[src/rtl/gates_sweep_ctrl.sv]
// Self-running sweep sequencer for the two-input gates datapath: applies (A,B) in
// Gray order 00,01,11,10, waits a programmable settle time, and captures each result.
`timescale 1ns/1ps

module gates_sweep_ctrl #(
    parameter int SETTLE_CYCLES = 2,
    parameter int Z_W           = 8
) (
    input  logic           clk_in,
    input  logic           rst_n_in,
    input  logic           start_in,
    input  logic           abort_in,
    input  logic [Z_W-1:0] z_in,
    output logic           a_out,
    output logic           b_out,
    output logic           busy_out,
    output logic           done_out,
    output logic [1:0]     step_out,
    output logic [3:0]     valid_out,
    input  logic [1:0]     rd_idx_in,
    output logic [Z_W-1:0] rd_data_out
);

    typedef enum logic [1:0] {
        ST_IDLE,
        ST_SETTLE,
        ST_CAPTURE,
        ST_DONE
    } state_t;

    localparam logic [7:0] SETTLE_LAST = 8'(SETTLE_CYCLES - 1);
    localparam logic [1:0] LAST_STEP   = 2'd3;

    state_t         r_state;
    logic [7:0]     r_cnt;
    logic [1:0]     r_step;
    logic           r_a;
    logic           r_b;
    logic [3:0]     r_valid;
    logic [Z_W-1:0] r_result [4];

    state_t         w_state_nxt;
    logic [7:0]     w_cnt_nxt;
    logic [1:0]     w_step_nxt;
    logic           w_a_nxt;
    logic           w_b_nxt;
    logic [3:0]     w_valid_nxt;
    logic           w_cap_en;
    logic [1:0]     w_step_inc;

    // Gray-coded vector {A,B} for a step: 0->00, 1->01, 2->11, 3->10.
    function automatic logic [1:0] gray_vec(input logic [1:0] step);
        return {step[1], step[1] ^ step[0]};
    endfunction

    assign w_step_inc = r_step + 2'd1;

    always_comb begin
        // NOTE: every next-state signal gets a hold default first so no path leaves
        // one unassigned, which would otherwise infer a latch.
        w_state_nxt = r_state;
        w_cnt_nxt   = r_cnt;
        w_step_nxt  = r_step;
        w_a_nxt     = r_a;
        w_b_nxt     = r_b;
        w_valid_nxt = r_valid;
        w_cap_en    = 1'b0;

        case (r_state)
            ST_IDLE: begin
                if (start_in) begin
                    {w_a_nxt, w_b_nxt} = gray_vec(2'd0);
                    w_step_nxt         = 2'd0;
                    w_cnt_nxt          = 8'd0;
                    w_valid_nxt        = 4'b0000;
                    w_state_nxt        = ST_SETTLE;
                end
            end

            ST_SETTLE: begin
                if (abort_in) begin
                    {w_a_nxt, w_b_nxt} = 2'b00;
                    w_step_nxt         = 2'd0;
                    w_state_nxt        = ST_IDLE;
                end else begin
                    w_cnt_nxt = r_cnt + 8'd1;
                    if (r_cnt == SETTLE_LAST) begin
                        w_state_nxt = ST_CAPTURE;
                    end
                end
            end

            ST_CAPTURE: begin
                // Abort wins over the capture: the pending step is neither stored nor marked.
                if (abort_in) begin
                    {w_a_nxt, w_b_nxt} = 2'b00;
                    w_step_nxt         = 2'd0;
                    w_state_nxt        = ST_IDLE;
                end else begin
                    w_cap_en              = 1'b1;
                    w_valid_nxt[r_step]   = 1'b1;
                    if (r_step == LAST_STEP) begin
                        {w_a_nxt, w_b_nxt} = 2'b00;
                        w_state_nxt        = ST_DONE;
                    end else begin
                        w_step_nxt         = w_step_inc;
                        {w_a_nxt, w_b_nxt} = gray_vec(w_step_inc);
                        w_cnt_nxt          = 8'd0;
                        w_state_nxt        = ST_SETTLE;
                    end
                end
            end

            ST_DONE: begin
                w_state_nxt = ST_IDLE;
            end

            default: begin
                w_state_nxt = ST_IDLE;
            end
        endcase
    end

    // NOTE: sequential state uses non-blocking assignments so every register
    // samples the pre-edge values regardless of process ordering.
    always_ff @(posedge clk_in or negedge rst_n_in) begin
        if (!rst_n_in) begin
            r_state <= ST_IDLE;
        end else begin
            r_state <= w_state_nxt;
        end
    end

    always_ff @(posedge clk_in or negedge rst_n_in) begin
        if (!rst_n_in) begin
            r_cnt   <= 8'd0;
            r_step  <= 2'd0;
            r_a     <= 1'b0;
            r_b     <= 1'b0;
            r_valid <= 4'b0000;
        end else begin
            r_cnt   <= w_cnt_nxt;
            r_step  <= w_step_nxt;
            r_a     <= w_a_nxt;
            r_b     <= w_b_nxt;
            r_valid <= w_valid_nxt;
        end
    end

    // NOTE: the result bank is reset on purpose: a reset must wipe results from any
    // earlier sweep, so this is a small register file rather than a RAM.
    always_ff @(posedge clk_in or negedge rst_n_in) begin
        if (!rst_n_in) begin
            for (int k = 0; k < 4; k++) begin
                r_result[k] <= '0;
            end
        end else if (w_cap_en) begin
            r_result[r_step] <= z_in;
        end
    end

    assign a_out       = r_a;
    assign b_out       = r_b;
    assign busy_out    = (r_state == ST_SETTLE) || (r_state == ST_CAPTURE);
    assign done_out    = (r_state == ST_DONE);
    assign step_out    = r_step;
    assign valid_out   = r_valid;
    assign rd_data_out = r_result[rd_idx_in];

endmodule
[config.mk]
export PLATFORM = asap7
export DESIGN_NAME = gates_sweep_ctrl
export DESIGN_NICKNAME = d
export VERILOG_FILES = /design/src/rtl/gates_sweep_ctrl.sv
export SDC_FILE = /design/constraint.sdc
export NUM_CORES = 1
export LEC_CHECK = 0
export BUFFER_PORTS_ARGS = -buffer_cell BUFx2_ASAP7_75t_R
export CAP_MARGIN = 5
export CORE_MARGIN = 1
export CORE_UTILIZATION = 50
export CORNER = WC
export CTS_CLUSTER_DIAMETER = 25
export DETAILED_ROUTE_END_ITERATION = 10
export GPL_TIMING_DRIVEN = 1
export PLACE_DENSITY = 0.83
export SETUP_SLACK_MARGIN = 50.0
export SYNTH_ARGS = -nofsm -noshare
export SYNTH_HDL_FRONTEND = slang
export SYNTH_SLANG_ARGS = --single-unit
[constraint.sdc]
# times in ps, capacitances in fF
create_clock -name clk_in -period 522 [get_ports clk_in]
set_clock_uncertainty 20 [all_clocks]
set_input_delay 52.2 -clock clk_in [delete_from_list [all_inputs] [get_ports clk_in]]
set_output_delay 52.2 -clock clk_in [all_outputs]
set_load 5 [all_outputs]
== Yosys cells after proc, flatten, opt, wreduce, memory -nomap -nowiden ==
Index checks and enable logic that the tools add are counted.

* Add/sub/neg operators: 2
* Multiply operators: 0
* Div/mod/pow operators: 0
* Magnitude comparators: 5
* Eq/ne operators: 12
* Shift operators: 0
* Mux-type cells: 37
* Bitwise logic cells: 4
* Reductions and logical operators: 11

{| class="wikitable"
|+ Operator list
! kind !! count
|-
| $mux W8 || 7
|-
| $bwmux W32 || 1
|-
| $pmux W8 S3 || 1
|-
| $mux W2 || 9
|-
| $bmux W8 S2 || 1
|-
| $demux W8 S2 || 1
|-
| $ne A2 B2 Y1 const B || 5
|-
| $mux W1 || 9
|-
| $add A8 B1 Y8 const B || 1
|-
| $eq A8 B1 Y1 const B || 1
|-
| $mux W4 || 2
|-
| $pmux W2 S4 || 1
|-
| $pmux W4 S2 || 1
|-
| $eq A2 B2 Y1 const B || 3
|-
| $ge A3 B3 Y1 const B || 2
|-
| $ne A3 B3 Y1 const B || 2
|-
| $not A2 Y3 || 2
|-
| $pmux W1 S3 || 2
|-
| $pmux W2 S3 || 1
|-
| $reduce_and A3 Y1 || 2
|-
| $reduce_and A5 Y1 || 1
|-
| $or A4 B4 Y4 || 1
|-
| $reduce_and A4 Y1 || 1
|-
| $lt A2 B3 Y1 const B || 1
|-
| other kinds (12) || 13
|}

* Flip-flop bits (word level): 50
* Latch bits: 0
* RAM bits: 0
* ROM bits: 0
* Input port bits: 14
* Output and inout bits: 18
* Logic and storage cells: 81
* Memories kept: 0

== Logic depth before layout (Yosys ltp) ==
* Word-level depth: 7
* Gate-level depth with buffers: 6
* Gate-level depth less buffers: 4

== Worst setup path after synthesis ==
Ideal clock, no wire load.

* Path type: reg2reg
* From: register r_step[0] (netlist: step_out[0])
* To: register r_result[15] (netlist name)
* Setup time: 34.0 ps
* Data arrival time: 343.4 ps
* Required time: 468.0 ps
* Path slack: 124.6 ps
* Stages on the path, launching flop included: 7
* Path buffers: 2
* Period minus slack after synthesis: 397.4 ps
* Cells stage by stage: DFFASRHQNx1 > INVx2 > OR5x1 > BUFx6f > BUFx6f > NAND2x1 > OA21x2

* Longest elaborated chain between the ends: 6
* Elaborated cells on any way between the ends: 7
* Those cells by class: order compare (2); mux (3); bitwise (1); reduce/logical (1)

{| class="wikitable"
|+ Ends and longest elaborated chain
! what !! RTL line !! RTL
|-
| from (decl) || 36 || <nowiki>logic [1:0] r_step;</nowiki>
|-
| from (signal assigned) || 143 || <nowiki>r_step <= w_step_nxt;</nowiki>
|-
| $not A2 Y3 (implied by the code) (*) || 158 || <nowiki>r_result[r_step] <= z_in;</nowiki>
|-
| $ge A3 B3 Y1 (implied by the code) or $lt A3 B1 Y1 (tied branches) || 158 ||
|-
| $logic_and A1 B1 Y1 (implied by the code) || 158 ||
|-
| $mux W8 (implied by the code) || 158 ||
|-
| $demux W8 S2 (*) || 158 ||
|-
| $bwmux W32 (*) || 158 ||
|-
| to (signal, indexed assignment) || 158 ||
|-
| to (decl) || 40 || <nowiki>logic [Z_W-1:0] r_result [4];</nowiki>
|}

Mark *: on every way between the ends. The rest lies on a longest branch, timed or not.
A chain may end at the register's enable or synchronous reset.

== Worst setup path after layout ==
* From: register r_state[1]
* To: register r_result[8] (netlist name)

* Longest elaborated chain between the ends: 2

{| class="wikitable"
|+ Ends and longest elaborated chain
! what !! RTL line !! RTL
|-
| from (decl) || 34 || <nowiki>state_t r_state;</nowiki>
|-
| from (signal assigned) || 130 || <nowiki>r_state <= w_state_nxt;</nowiki>
|-
| $eq A2 B2 Y1 || 69 || <nowiki>case (r_state)</nowiki>
|-
| $mux W1 || 69 ||
|}

Every way passes these cells.

==> key figures <==
Synth
  • Yosys cell types: 29
  • Post-synthesis sequential area ratio: 0.4874
  • Mapped Area: 38.89 µm²
  • Flops & latches, synth: 50
  • Synth Area per Inst: 0.1430 µm²
  • Ys Warns: 1
  • Cell count after synthesis: 272
  • Synth async-reset ratio: 1.000
  • Ys flop type: DFFASRHQNx1

Final layout
  • Antenna Cells: 0
  • Area Overhead vs Synth: 20.55%
  • Final #Nets: 393
  • Share of layout cells above drive strength 1: 0.3421
  • Final instance area: 46.87 µm²
  • Non-Filler Instances: 444

Global route
  • Number of global-route vias before repair: 2468
  • First-pass GRT wire length: 1159 µm
  • Gr usage total: 0.07757
  • Largest net degree at the start of global routing: 37
  • GRT Residual Overflow: 0

Drt
  • First DRT Iteration DRCs: 54
  • Post-DR wirelength/cell: 1.590 µm
  • Post-route ant nets: 0
  • WL M4: 88 µm
  • M3 wire len: 349 µm
  • DR vias: 2809
  • M2 wire length: 248 µm
  • Final wirelength: 706 µm
  • Via-to-Cell Ratio: 6.327
  • Remaining DRCs: 0
  • Drt first pass iters: 3

STA
  • Crit path time final: 444.3 ps
  • Final setup fails: 0
  • Crit share post-route: 0.8512
  • Final worst slack: 77.65 ps
  • Final Max Tran Viols: 0
  • Fmax: 2250 MHz
  • Relative slew slack: 0.2341
  • Setup TNS: 0 ps
  • Worst-margin pin slew: 245.1 ps
  • Final Hold Vio Count: 0
  • RSZ-0062 raised after global routing: false

Placement
  • Dpl hpwl: 487.2 µm
  • RD Place Congestion: 0.5223
  • DP Cell Count: 407
  • # port buffers: 31
  • Post-DP Area: 44.18 µm²
  • Worst slack at placement: 100.7 ps

Clock network
  • Clock buffer depth: 2
  • Clock buffer count from CTS: 5
  • CTS Root Cell: BUFx2
  • CTS tree: built
  • Worst-path clk slew: 68 ps
  • Clk sinks: 50
  • PostCTS Resize Cnt: 0
  • CTS H-tree lvls: 2
  • Worst skew pair latency: 85 ps

Worst hold path
  • Worst Hold Class: input pin to asynchronous set/reset pin

Die
  • Die area: 117.0 µm²
  • Core ar.: 75.58 µm²
  • I/O Pins: 32
  • Die Wd: 10.82 µm
  • Starting Density: 0.5145
  • Cell row count: 32
  • Die H: 10.82 µm

Worst setup path
  • CP max FO: 11
  • Setup CP Type: register to register
  • Largest stage delay, worst path: 129 ps
  • Worst setup SP type: register
  • CP Data Required Time: 560 ps
  • R2R depth: 5
  • CP Cell Sequence: BUFx2 -> OR5x1 -> BUFx6f -> NAND2x1 -> OA21x2
  • Worst Setup End Kind: register
  • Slowest cell on crit path: DFFASRHQNx1
  • Critical path arrival: 482 ps

Pwr
  • Pleak: 436.0 nW
  • Maximum vdd drop: 0.001693 V
  • Pwr/cell area: 6012 nW/µm²

Run status
  • Outcome: completed

Run
  • MaxCap Viol Count: 0
stage by stage:
step | total power, mW | hold slack [ps] | util
after detailed placement | 0.2408 | 65.92 | 0.5845
final | 0.2818 | 2.114 | 0.6202
after CTS | 0.2806 | 0.1837 | 0.6154
after global placement | 0.2390 | 65.15 | 0.5845
after global routing | 0.2912 | 1.853 | 0.6202
after floorplan | 0.2220 | 3.952 | -
area by class of cell:
| type | instances | area [µm²] |
|---|---|---|
| Fill cell | 387 | 28.71 |
| Sequential cell | 50 | 18.95 |
| Multi-Input combinational cell | 169 | 16.59 |
| Timing Repair Buffer | 67 | 5.059 |
| Tie cell | 50 | 2.187 |
| Tap cell | 64 | 1.866 |
| Inverter | 36 | 1.633 |
| Clock buffer | 7 | 0.5103 |
| Clock inverter | 1 | 0.07290 |
state kept, by name, indices dropped and copies added (netlist names):
signal / count
b_out: 1
r_cnt: 8
step_out: 2
valid_out: 4
a_out: 1
r_result: 32
r_state: 2
repair_timing:
action | CTS | global route
setup buffers | 0 | 3
hold buffers | 24 | 2
endpoints found under the setup margin | 0 | 1
hold endpoints to repair | 70 | 6
path summary, 6_finish.rpt:
path,slack (ps),end,from
worst max register to register,78,r_result[8],r_state[1]
worst min-delay path,2,r_result[26],rst_n_in
worst max-delay path,78,r_result[8],r_state[1]
max in group asynchronous,325,r_cnt[5],rst_n_in
worst min register to register,63,valid_out[3],valid_out[3]
min in group clk_in,7,b_out,start_in
where the power goes:
group | total [mW] | internal, mW | switching (mW)
logic | 0.120 | 0.0589 | 0.0610
clock network | 0.0386 | 0.0113 | 0.0273
registers | 0.123 | 0.103 | 0.0196
kinds of logic (layout without fill, tap and decap cells):
family / after synthesis / after routing / share of synthesized area
other cells: 1 / 50 / 0.001125
flops: 50 / 50 / 0.4874
simple gates: 80 / 80 / 0.1886
xor+xnor: 1 / 1 / 0.004124
compound gates: 88 / 88 / 0.2340
buf+inv: 52 / 111 / 0.08474
synthesized netlist by cell type (5+ instances only):
library cell | number | area share
DFFASRHQNx1 | 50 | 0.49
AND2x2 | 8 | 0.018
BUFx6f | 6 | 0.022
INVx1 | 32 | 0.036
AO21x1 | 32 | 0.072
OA211x2 | 10 | 0.030
OR4x1 | 5 | 0.013
NOR2x1 | 10 | 0.022
AOI21x1 | 7 | 0.021
OA21x2 | 29 | 0.076
AND3x1 | 6 | 0.013
BUFx2 | 6 | 0.011
NAND2x1 | 36 | 0.081
worst max-delay path: cells and delay by family (launching register included):
kind / cells / cell delay (ps)
AOI/OAI and AO/OA: 1 / 34
buffers and inverters: 2 / 103
DFF: 1 / 129
and+or+nand+nor: 2 / 131
metal layers:
| metal | global-route usage | share of wire |
|---|---|---|
| M2 | 0.1811 | 0.35 |
| M3 | 0.1515 | 0.49 |
| M4 | 0.02496 | 0.12 |
| M5 | 0.02259 | 0.025 |
| M6 | 0 | 0 |
| M7 | 0 | 0 |
layout by cell type (no fill, tap or decap), drive strengths merged, types with 8 or more instances in the layout:
cell type	synthesis	layout
INV	36	37
NOR2	10	10
DFFASRHQN	50	50
AND2	8	8
OA21	29	29
BUF	16	74
AO21	32	32
OA211	10	10
NAND2	36	36
TIEHI	1	50
Power figures use the tool's default switching activity.
